**config.mk**
```make
export PLATFORM = ihp-sg13g2
export DESIGN_NAME = key_debounce
export DESIGN_NICKNAME = d
export VERILOG_FILES = /design/src/rtl/key_debounce.sv
export SDC_FILE = /design/constraint.sdc
export NUM_CORES = 1
export LEC_CHECK = 0
export BUFFER_PORTS_ARGS = -buffer_cell sg13g2_buf_1
export CAP_MARGIN = 0
export CORE_MARGIN = 22
export CORE_UTILIZATION = 44
export DETAILED_ROUTE_END_ITERATION = 16
export PLACE_DENSITY_LB_ADDON = 0.15
export SLEW_MARGIN = 10
export SYNTH_ARGS = -nofsm -noshare
export SYNTH_HDL_FRONTEND = slang
export SYNTH_SLANG_ARGS = --single-unit
```
**constraint.sdc**
```tcl
create_clock -name clk -period 2.1 [get_ports clk]
set_input_delay 0 -clock clk [delete_from_list [all_inputs] [get_ports clk]]
set_output_delay 0 -clock clk [all_outputs]
set_load 0.02 [all_outputs]
```
**src/rtl/key_debounce.sv**
```systemverilog
// rtl/key_debounce.sv - multi-channel active-low button debouncer with press/release strobes and key code
module key_debounce #(
  parameter  int N_BTN           = 3,
  parameter  int DEBOUNCE_CYCLES = 1000000,
  localparam int CW              = $clog2(DEBOUNCE_CYCLES)
) (
  input  logic             clk,
  input  logic             reset,
  input  logic [N_BTN-1:0] button_io,
  output logic [N_BTN-1:0] key_level,
  output logic [N_BTN-1:0] key_press,
  output logic [N_BTN-1:0] key_release,
  output logic             key_valid,
  output logic [2:0]       key_code
);

  typedef enum logic [1:0] {
    ST_IDLE,
    ST_PRESS_WAIT,
    ST_PRESSED,
    ST_RELEASE_WAIT
  } state_t;

  localparam logic [CW-1:0] CNT_LAST = CW'(DEBOUNCE_CYCLES - 1);

  logic [N_BTN-1:0] r_s1;
  logic [N_BTN-1:0] r_s2;
  logic [N_BTN-1:0] w_level;
  logic [N_BTN-1:0] w_press;
  logic [N_BTN-1:0] w_release;
  logic [2:0]       w_low_idx;
  logic             r_valid;
  logic [2:0]       r_code;

  // Synchronisers idle at 1 so a reset never looks like a press.
  always_ff @(posedge clk or posedge reset) begin
    if (reset) begin
      r_s1 <= '1;
      r_s2 <= '1;
    end else begin
      r_s1 <= button_io;
      r_s2 <= r_s1;
    end
  end

  for (genvar g = 0; g < N_BTN; g++) begin : g_ch
    state_t        r_state;
    state_t        w_state_nxt;
    logic [CW-1:0] r_cnt;
    logic [CW-1:0] w_cnt_nxt;
    logic          w_press_nxt;
    logic          w_release_nxt;
    logic          r_level_ch;
    logic          r_press_ch;
    logic          r_release_ch;

    always_comb begin
      w_state_nxt   = r_state;
      w_cnt_nxt     = r_cnt;
      w_press_nxt   = 1'b0;
      w_release_nxt = 1'b0;
      case (r_state)
        ST_IDLE: begin
          if (!r_s2[g]) begin
            w_state_nxt = ST_PRESS_WAIT;
            w_cnt_nxt   = '0;
          end
        end
        ST_PRESS_WAIT: begin
          if (r_s2[g]) begin
            w_state_nxt = ST_IDLE;
          end else if (r_cnt == CNT_LAST) begin
            w_state_nxt = ST_PRESSED;
            w_press_nxt = 1'b1;
          end else begin
            w_cnt_nxt = r_cnt + 1'b1;
          end
        end
        ST_PRESSED: begin
          if (r_s2[g]) begin
            w_state_nxt = ST_RELEASE_WAIT;
            w_cnt_nxt   = '0;
          end
        end
        ST_RELEASE_WAIT: begin
          if (!r_s2[g]) begin
            w_state_nxt = ST_PRESSED;
          end else if (r_cnt == CNT_LAST) begin
            w_state_nxt   = ST_IDLE;
            w_release_nxt = 1'b1;
          end else begin
            w_cnt_nxt = r_cnt + 1'b1;
          end
        end
        default: w_state_nxt = ST_IDLE;
      endcase
    end

    always_ff @(posedge clk or posedge reset) begin
      if (reset) begin
        r_state      <= ST_IDLE;
        r_cnt        <= '0;
        r_level_ch   <= 1'b0;
        r_press_ch   <= 1'b0;
        r_release_ch <= 1'b0;
      end else begin
        r_state      <= w_state_nxt;
        r_cnt        <= w_cnt_nxt;
        r_level_ch   <= (w_state_nxt == ST_PRESSED) || (w_state_nxt == ST_RELEASE_WAIT);
        r_press_ch   <= w_press_nxt;
        r_release_ch <= w_release_nxt;
      end
    end

    assign w_level[g]   = r_level_ch;
    assign w_press[g]   = r_press_ch;
    assign w_release[g] = r_release_ch;
  end

  // Lowest set index wins when several channels press together.
  always_comb begin
    w_low_idx = '0;
    for (int i = N_BTN - 1; i >= 0; i--) begin
      if (w_press[i]) w_low_idx = 3'(i);
    end
  end

  always_ff @(posedge clk or posedge reset) begin
    if (reset) begin
      r_valid <= 1'b0;
      r_code  <= '0;
    end else begin
      r_valid <= |w_press;
      if (|w_press) r_code <= w_low_idx;
    end
  end

  assign key_level   = w_level;
  assign key_press   = w_press;
  assign key_release = w_release;
  assign key_valid   = r_valid;
  assign key_code    = r_code;

endmodule

```
==> qor.yml, run 1 <==
finClkSkew_ns: 0.0139
stdcell_count: 588
vias: 3955
synthTopCellsByCount: "81 x dfrbpq_1, 76 x o21ai_1, 41 x nand2_1"
rsz0062_at_grt: "false"
crit_required_ns: 2.27
synth_top_area_frac: 0.464
worstPathCellList: "and4_1 > nand3_1 > nor3_1 > nor2_1 > o21ai_1"
cp_slowest_stage_delay_ns: 0.43
critPathTopFamily: "simple AND/OR/NAND/NOR gates"
core_area_um2: 18900
synth_ff_type: "dfrbpq_1"
slowest_stage: "nor3_1"
cts_buffers: 17
port-buffer-count: 16
vias_per_cell: 6.73
grt_pass1_vias: 3945
peakVddDrop_mv: 5.73
start_util: 0.451
worstReg2RegEnd: "g_ch[2].r_cnt[19]"
antenna_cells: 0
hold_viol: 0
slew_headroom: 0.815
route.metal3.wl_um: 6470
die_x_um: 183
worstMarginPinSlew_ns: 0.465
cp-startpoint: "g_ch[2].r_cnt[0]"
grt_overflow: 0
synth_seq_area_share: 0.464
finalCritPeriodShare: 0.770
max_freq_mhz: 619
die_y_um: 183
drc: 0
detail_route.first_pass.iterations: 4
critPathCaptureType: "flop"
startpoint_type: "flop"
track_usage: 0.0593
grt_pass1_wl_um: 23700
wirelength_um: 14300
path_buf_inv: 0
cts-root-buf: "buf_8"
rows: 36
drive_gt1_frac: 0.0476
placed_cells: 553
post-synth-top-count-cell: "dfrbpq_1"
dr.first_iter.drc_count: 203
p_total_mw: 3.92
r2r-start: "g_ch[2].r_cnt[0]"
synth_top_cell_by_area: "dfrbpq_1"
critical_path.max_fanout: 7
clk_latency_ns: 0.30
globalplace.congestion: 0.475
fin_nets: 580
worstSetupPathType: "reg2reg"
worstHoldPathType: "in2async"
reg2regPathDepth: 5
syn2layout_area_growth_pct: 8.11
critPathArrivalTime_ns: 1.78
tns_ns: 0
cts_setup_buffers: 0
setup_viol: 0
power.static_leakage_nw: 649
crit_end: "g_ch[2].r_cnt[19]"
ff_latch_area_um2: 3970
syn_avg_cell_area_um2: 15.4
tap_cells: 0
cts_tree: "done"
dp_hpwl_um: 10400
outcome: "finished with violations"
period_needed_ns: 1.62
cp.depth: 5
syn_nets: 560
yosys_register_bits: 81
cts.clk_slew.worst_paths_ns: 0.03
yosysUniqueCellTypes: 34
multi_input_area_um2: 3800
drv_cap: 0
report.final.slew_viol_count: 0
final_antenna_net_count: 0
clock_sinks: 81
synth_cells: 555
h-tree-depth: 4
nFillCells: 1113
grt_max_degree: 17
die-area_um2: 33600
synth_area_um2: 8550
r2r_slack_ns: 0.48
violations: "fanout limit"
top_layer: "Metal5"
drv_fanout: 1
ys_top_cells_by_area: "dfrbpq_1 46%, o21ai_1 8.1%, nand3_1 3.7%, nand2_1 3.5%, nand4_1 3.2%"
wl_metal4_um: 267
pin_count: 18
yosysWarningCount: 1
clockBufferDepth: 2
post_drt_wl_per_cell_um: 24.3
power_density_nw_per_um2: 424
metal2_length_um: 7540
antenna_found_initial: 0
worst register-to-register path, delay by kind of cell (launching register included):
family / cells / stage delay [ns]
AO/OA/AOI/OAI: 1 / 0.13
AND/OR/NAND/NOR: 4 / 1.12
flip-flops: 1 / 0.24
logic make-up after synthesis:
kind of cell	count (synthesis)	share of synthesized area
flops	81	0.464
simple gates	246	0.278
xor+xnor	9	0.0153
buf+inv	91	0.0900
other cells	1	0.000849
mux	9	0.0191
compound gates	118	0.133
flip-flops by register name, indices dropped and copies added (netlist names):
register	flops
key_code	2
g_ch.r_release_ch	3
g_ch.r_level_ch	3
r_s1	3
g_ch.r_state	3
key_valid	1
g_ch.r_cnt	60
r_s2	3
g_ch.r_press_ch	3
where the power goes:
part	switching [mW]	internal, mW
Combinational	0.0720	0.0305
Sequential	0.0222	2.12
Clock	0.519	1.16
worst min path at each step:
stage                               endpoint    startpoint  cells after the start
after floorplan                      r_s1[0]  button_io[0]                      1
after global placement               r_s1[2]  button_io[2]                      2
after detailed placement             r_s1[2]  button_io[2]                      2
after CTS                   g_ch[0].r_cnt[3]         reset                      2
after global routing      g_ch[2].r_level_ch         reset                      2
final                     g_ch[2].r_level_ch         reset                      2
timing repair:
item,in CTS,in global routing
hold buffers,3,0
resized for setup,0,0
hold endpoints to repair,3,0
final cells by class:
| type | instances | area share |
|---|---|---|
| flip-flops and latches | 81 | 0.429 |
| multi-input cells | 382 | 0.412 |
| clock buffers | 17 | 0.0811 |
| repair buffers | 54 | 0.0459 |
| inverters | 38 | 0.0224 |
| clock inverters | 15 | 0.00883 |
| tie cells | 1 | 0.000785 |
layout by cell type, fill, tap and decap left out, drive strengths merged, types with 8 or more instances in the layout:
cell type / instances
a21o: 11
a21oi: 22
and2: 16
and4: 8
buf: 68
dfrbpq: 81
inv: 53
mux2: 9
nand2: 42
nand3: 35
nand4: 25
nor2: 32
nor2b: 11
nor3: 24
nor4: 22
o21ai: 76
or4: 8
stage by stage:
stage          worst slack (ns)  utilization  hold WS, ns  cell area, um^2
2_1_floorplan             0.488            -       0.0508             8550
3_3_place_gp              0.557        0.441        0.110             8360
3_5_place_dp              0.505        0.441        0.107             8360
4_1_cts                   0.503        0.488       0.0507             9240
5_1_grt                   0.335        0.488       0.0342             9240
6_report                  0.484        0.488       0.0292             9240
routing by layer:
metal	track usage	up-vias
Metal1	-	2053
Metal5	0	-
Metal4	0	2
Metal3	0.0973	59
Metal2	0.145	1841
Note: power is estimated with default switching activity, not from simulation.
==> run 2, diff against run 1 <==
==> constraint.sdc (replaced) <==
create_clock -name clk -period 1.7 [get_ports clk]
set_input_delay 0 -clock clk [delete_from_list [all_inputs] [get_ports clk]]
set_output_delay 0 -clock clk [all_outputs]
set_load 0.02 [all_outputs]
==> qor.yml, run 2 (synthesis results as in run 1) <==
outcome: "finished with violations"
violations: "fanout limit"
critical_path.max_fanout: 6
antenna_found_initial: 0
detail_route.first_pass.iterations: 4
h-tree-depth: 4
grt_pass1_wl_um: 23900
core_area_um2: 18900
worstHoldPathType: "in2async"
crit_required_ns: 1.86
r2r-start: "g_ch[2].r_cnt[3]"
drc: 0
metal2_length_um: 7950
antenna_cells: 0
rsz0062_at_grt: "false"
regMostFlops: "g_ch.r_cnt"
grt_max_degree: 17
worstPathCellList: "and4_1 > nand3_1 > nor3_1 > buf_1 > buf_1 > o21ai_1 > o21ai_1"
drv_fanout: 1
cts.clk_slew.worst_paths_ns: 0.03
start_util: 0.451
die_x_um: 183
worstMarginPinSlew_ns: 0.395
drive_gt1_frac: 0.0553
worstReg2RegEnd: "g_ch[2].r_cnt[2]"
wirelength_um: 14600
report.final.slew_viol_count: 0
final_common_cell: "dfrbpq_1"
hold_ws_ns: 0.0578
period_needed_ns: 1.51
track_usage: 0.0606
dp_hpwl_um: 10600
grt_overflow: 0
r2r_slack_ns: 0.19
clockBufferDepth: 2
finClkSkew_ns: 0.00469
cts_buffers: 17
worstSetupPathType: "reg2reg"
clock_sinks: 81
vias_per_cell: 6.55
largest_reg_flops: 60
final_antenna_net_count: 0
critPathArrivalTime_ns: 1.67
finalCritPeriodShare: 0.888
power_density_nw_per_um2: 521
clk_latency_ns: 0.29
startpoint_type: "flop"
globalplace.congestion: 0.475
port-buffer-count: 16
layout_common_cells: "81 x dfrbpq_1, 76 x o21ai_1, 53 x inv_1"
die_y_um: 183
max_freq_mhz: 662
setup_viol: 0
peakVddDrop_mv: 7.52
dr.first_iter.drc_count: 230
drv_cap: 0
critPathCaptureType: "flop"
grt_pass1_vias: 3882
tns_ns: 0
rows: 36
tap_cells: 0
cts_tree: "done"
power.static_leakage_nw: 647
cts-root-buf: "buf_8"
fin_nets: 589
wl_metal4_um: 356
pin_count: 18
vias: 3911
cp_slowest_stage_delay_ns: 0.25
hold_viol: 0
die-area_um2: 33600
route.metal3.wl_um: 6340
slowest_stage: "and4_1"
reg2regPathDepth: 7
slew_headroom: 0.842
syn2layout_area_growth_pct: 9.04
post_drt_wl_per_cell_um: 24.5
==> run 2: worst max path at each step <==
stage                                 from                 to  slack, ns  cells after the start
final                     g_ch[2].r_cnt[3]   g_ch[2].r_cnt[2]       0.19                      7
after global routing      g_ch[2].r_cnt[3]   g_ch[2].r_cnt[2]       0.08                      7
after CTS                 g_ch[2].r_cnt[3]   g_ch[2].r_cnt[2]       0.23                      7
after detailed placement  g_ch[2].r_cnt[3]   g_ch[2].r_cnt[2]       0.24                      7
after global placement    g_ch[2].r_cnt[0]  g_ch[2].r_cnt[18]       0.29                      5
after floorplan                      reset   g_ch[0].r_cnt[0]       0.09                      1
==> run 2: power by group <==
part,total (mW),switching (mW),internal (mW)
clock,2.08,0.647,1.43
combinational,0.132,0.0910,0.0405
sequential,2.64,0.0268,2.61
total,4.85,0.765,4.09
==> run 2: area by class of cell <==
cell class	count	area [um^2]
Clock buffer	17	749
Clock inverter	15	81.6
Fill cell	1107	9620
Inverter	38	207
Multi-Input combinational cell	382	3800
Sequential cell	81	3970
Tie cell	1	7.26
Timing Repair Buffer	63	504
==> run 2: layer usage <==
layer   global-route usage  part of all wire  up-vias
Metal1                   -                 -     2072
Metal2               0.156              0.54     1776
Metal3              0.0932              0.43       63
Metal4                   0             0.024        0
Metal5                   0                 0        -
==> run 2: what timing repair did <==
action / CTS / global route
setup buffers: 0 / 0
gates resized for setup: 0 / 0
hold endpoints to repair: 3 / 0
hold buffers: 3 / 0
==> run 2: per-stage QoR <==
| step | setup WS (ns) | util | std cells | power [mW] | cell area, um^2 |
|---|---|---|---|---|---|
| after floorplan | 0.0875 | - | 555 | 2.76 | 8550 |
| after global placement | 0.294 | 0.446 | 562 | 2.79 | 8440 |
| after detailed placement | 0.242 | 0.446 | 562 | 2.79 | 8440 |
| after CTS | 0.230 | 0.492 | 597 | 4.89 | 9320 |
| after global routing | 0.0846 | 0.492 | 597 | 4.98 | 9320 |
| final | 0.190 | 0.492 | 597 | 4.85 | 9320 |
==> run 2: critical path, delay by kind of cell, from the launching register on <==
kind,cells,cell delay (ns)
AOI/OAI and AO/OA,2,0.15
DFF,1,0.23
and+or+nand+nor,3,0.65
buffers and inverters,2,0.36
==> run 3, diff against run 2 <==
--- a/config.mk
+++ b/config.mk
@@ -5,11 +5,11 @@
 export SDC_FILE = /design/constraint.sdc
 export NUM_CORES = 1
 export LEC_CHECK = 0
-export BUFFER_PORTS_ARGS = -buffer_cell sg13g2_buf_1
 export CAP_MARGIN = 0
-export CORE_MARGIN = 22
+export CORE_MARGIN = 20
 export CORE_UTILIZATION = 44
 export DETAILED_ROUTE_END_ITERATION = 16
+export DONT_BUFFER_PORTS = 1
 export PLACE_DENSITY_LB_ADDON = 0.15
 export SLEW_MARGIN = 10
 export SYNTH_ARGS = -nofsm -noshare
==> qor.yml, run 3 (synthesis results as in run 1) <==
final_antenna_net_count: 0
grt_pass1_wl_um: 23800
die_y_um: 179
drv_cap: 0
clockBufferDepth: 2
grt_overflow: 0
die-area_um2: 32200
largest_reg_flops: 60
dp_hpwl_um: 10800
antenna_found_initial: 0
period_needed_ns: 1.46
antenna_cells: 0
cts-root-buf: "buf_8"
p_sw_frac: 0.159
worstHoldPathCells: 2
vias: 3948
p_comb_frac: 0.027
slew_headroom: 0.822
critPathArrivalTime_ns: 1.63
cp_slowest_stage_delay_ns: 0.31
grt_pass1_vias: 3837
crit_required_ns: 1.87
fin_nets: 576
port-buffer-count: 0
rows: 36
globalplace.congestion: 0.478
max_freq_mhz: 684
clock_sinks: 81
dr.first_iter.drc_count: 185
clk_latency_ns: 0.30
worstHoldPathType: "in2reg"
hold_viol: 0
outcome: "finished with violations"
critical_path.max_fanout: 7
regMostFlops: "g_ch.r_cnt"
drc: 0
cts_setup_buffers: 0
power_density_nw_per_um2: 527
worstMarginPinSlew_ns: 0.445
pin_count: 18
start_util: 0.451
slowest_stage: "nor3_1"
finalCritPeriodShare: 0.860
drive_gt1_frac: 0.0445
core_area_um2: 18900
tns_ns: 0
tap_cells: 0
track_usage: 0.0642
p_total_mw: 4.86
clock_power_share: 0.429
finClkSkew_ns: 0.00524
wirelength_um: 14700
crit_path_frequent_cell: "o21ai_1"
post_drt_wl_per_cell_um: 25.2
h-tree-depth: 4
cts.clk_slew.worst_paths_ns: 0.03
internal-power_mw: 4.09
setup_viol: 0
rsz0062_at_grt: "false"
report.final.slew_viol_count: 0
die_x_um: 179
startpoint_type: "flop"
share_seq_of_total_power: 0.544
switchingPower_mw: 0.770
vias_per_cell: 6.76
cts_tree: "done"
layout_common_cells: "81 x dfrbpq_1, 76 x o21ai_1, 53 x inv_1"
cts_resized: 0
syn2layout_area_growth_pct: 7.83
critPathCaptureType: "flop"
reg2regPathDepth: 6
worstPathCellList: "and4_1 > nand3_1 > nor3_1 > buf_1 > o21ai_1 > o21ai_1"
worstSetupPathType: "reg2reg"
peakVddDrop_mv: 6.41
final_common_cell: "dfrbpq_1"
cts.hold.buffers_added: 4
grt_max_degree: 17
detail_route.first_pass.iterations: 4
power.static_leakage_nw: 652
cts_buffers: 17
drv_fanout: 1
violations: "fanout limit"
## run 3: cell types whose count changed in the layout (fill, tap and decap cells not counted), sizes merged
| cell | delta |
|---|---|
| buf | -14 |
| dlygate4sd3 | +1 |
## run 3: worst paths after layout
kind,from,to,slack (ns)
min in group asynchronous,reset,g_ch[0].r_cnt[0],0.37
max reg2reg,g_ch[2].r_cnt[0],g_ch[2].r_cnt[2],0.24
min,button_io[1],r_s1[1],0.11
max,g_ch[2].r_cnt[0],g_ch[2].r_cnt[2],0.24
max in group asynchronous,reset,g_ch[1].r_cnt[5],0.74
min reg2reg,r_s1[0],r_s2[0],0.19
## run 3: area by class of cell
class | count | area, um^2
sequential | 81 | 3970
multi-input combinational | 382 | 3800
inverter | 38 | 207
tie | 1 | 7.26
clock inverter | 15 | 81.6
clock buffer | 17 | 749
fill | 1110 | 9720
timing repair buffer | 50 | 401
## run 3: routing by layer
| layer | vias to the layer above | wire (um) | track usage |
|---|---|---|---|
| Metal1 | 2060 | - | - |
| Metal4 | 3 | 367 | 0.000142 |
| Metal3 | 82 | 6530 | 0.104 |
| Metal5 | - | 34 | 0 |
| Metal2 | 1803 | 7760 | 0.158 |
## run 3: power groups by stage
stage                     combinational, mW  sequential, mW  clock [mW]
after CTS                             0.132            2.64        2.13
after detailed placement              0.125            2.66           0
after global routing                  0.147            2.64        2.20
final                                 0.130            2.64        2.09
after global placement                0.123            2.66           0
after floorplan                       0.102            2.66           0
## run 3: per-stage QoR
step,worst slack (ns),cells,hold WS [ns],instance area [um^2],utilization
2_1_floorplan,0.0875,555,0.0508,8550,-
3_5_place_dp,0.244,548,0.0537,8320,0.439
3_3_place_gp,0.323,548,0.0543,8320,0.439
5_1_grt,0.124,584,0.0994,9220,0.487
4_1_cts,0.257,584,0.0869,9220,0.487
6_report,0.238,584,0.107,9220,0.487
## run 3: worst max-delay path: cells and delay by family, from the launching register on
kind | cells | cell delay [ns]
compound gates | 2 | 0.15
flops | 1 | 0.24
buf+inv | 1 | 0.22
simple gates | 3 | 0.72
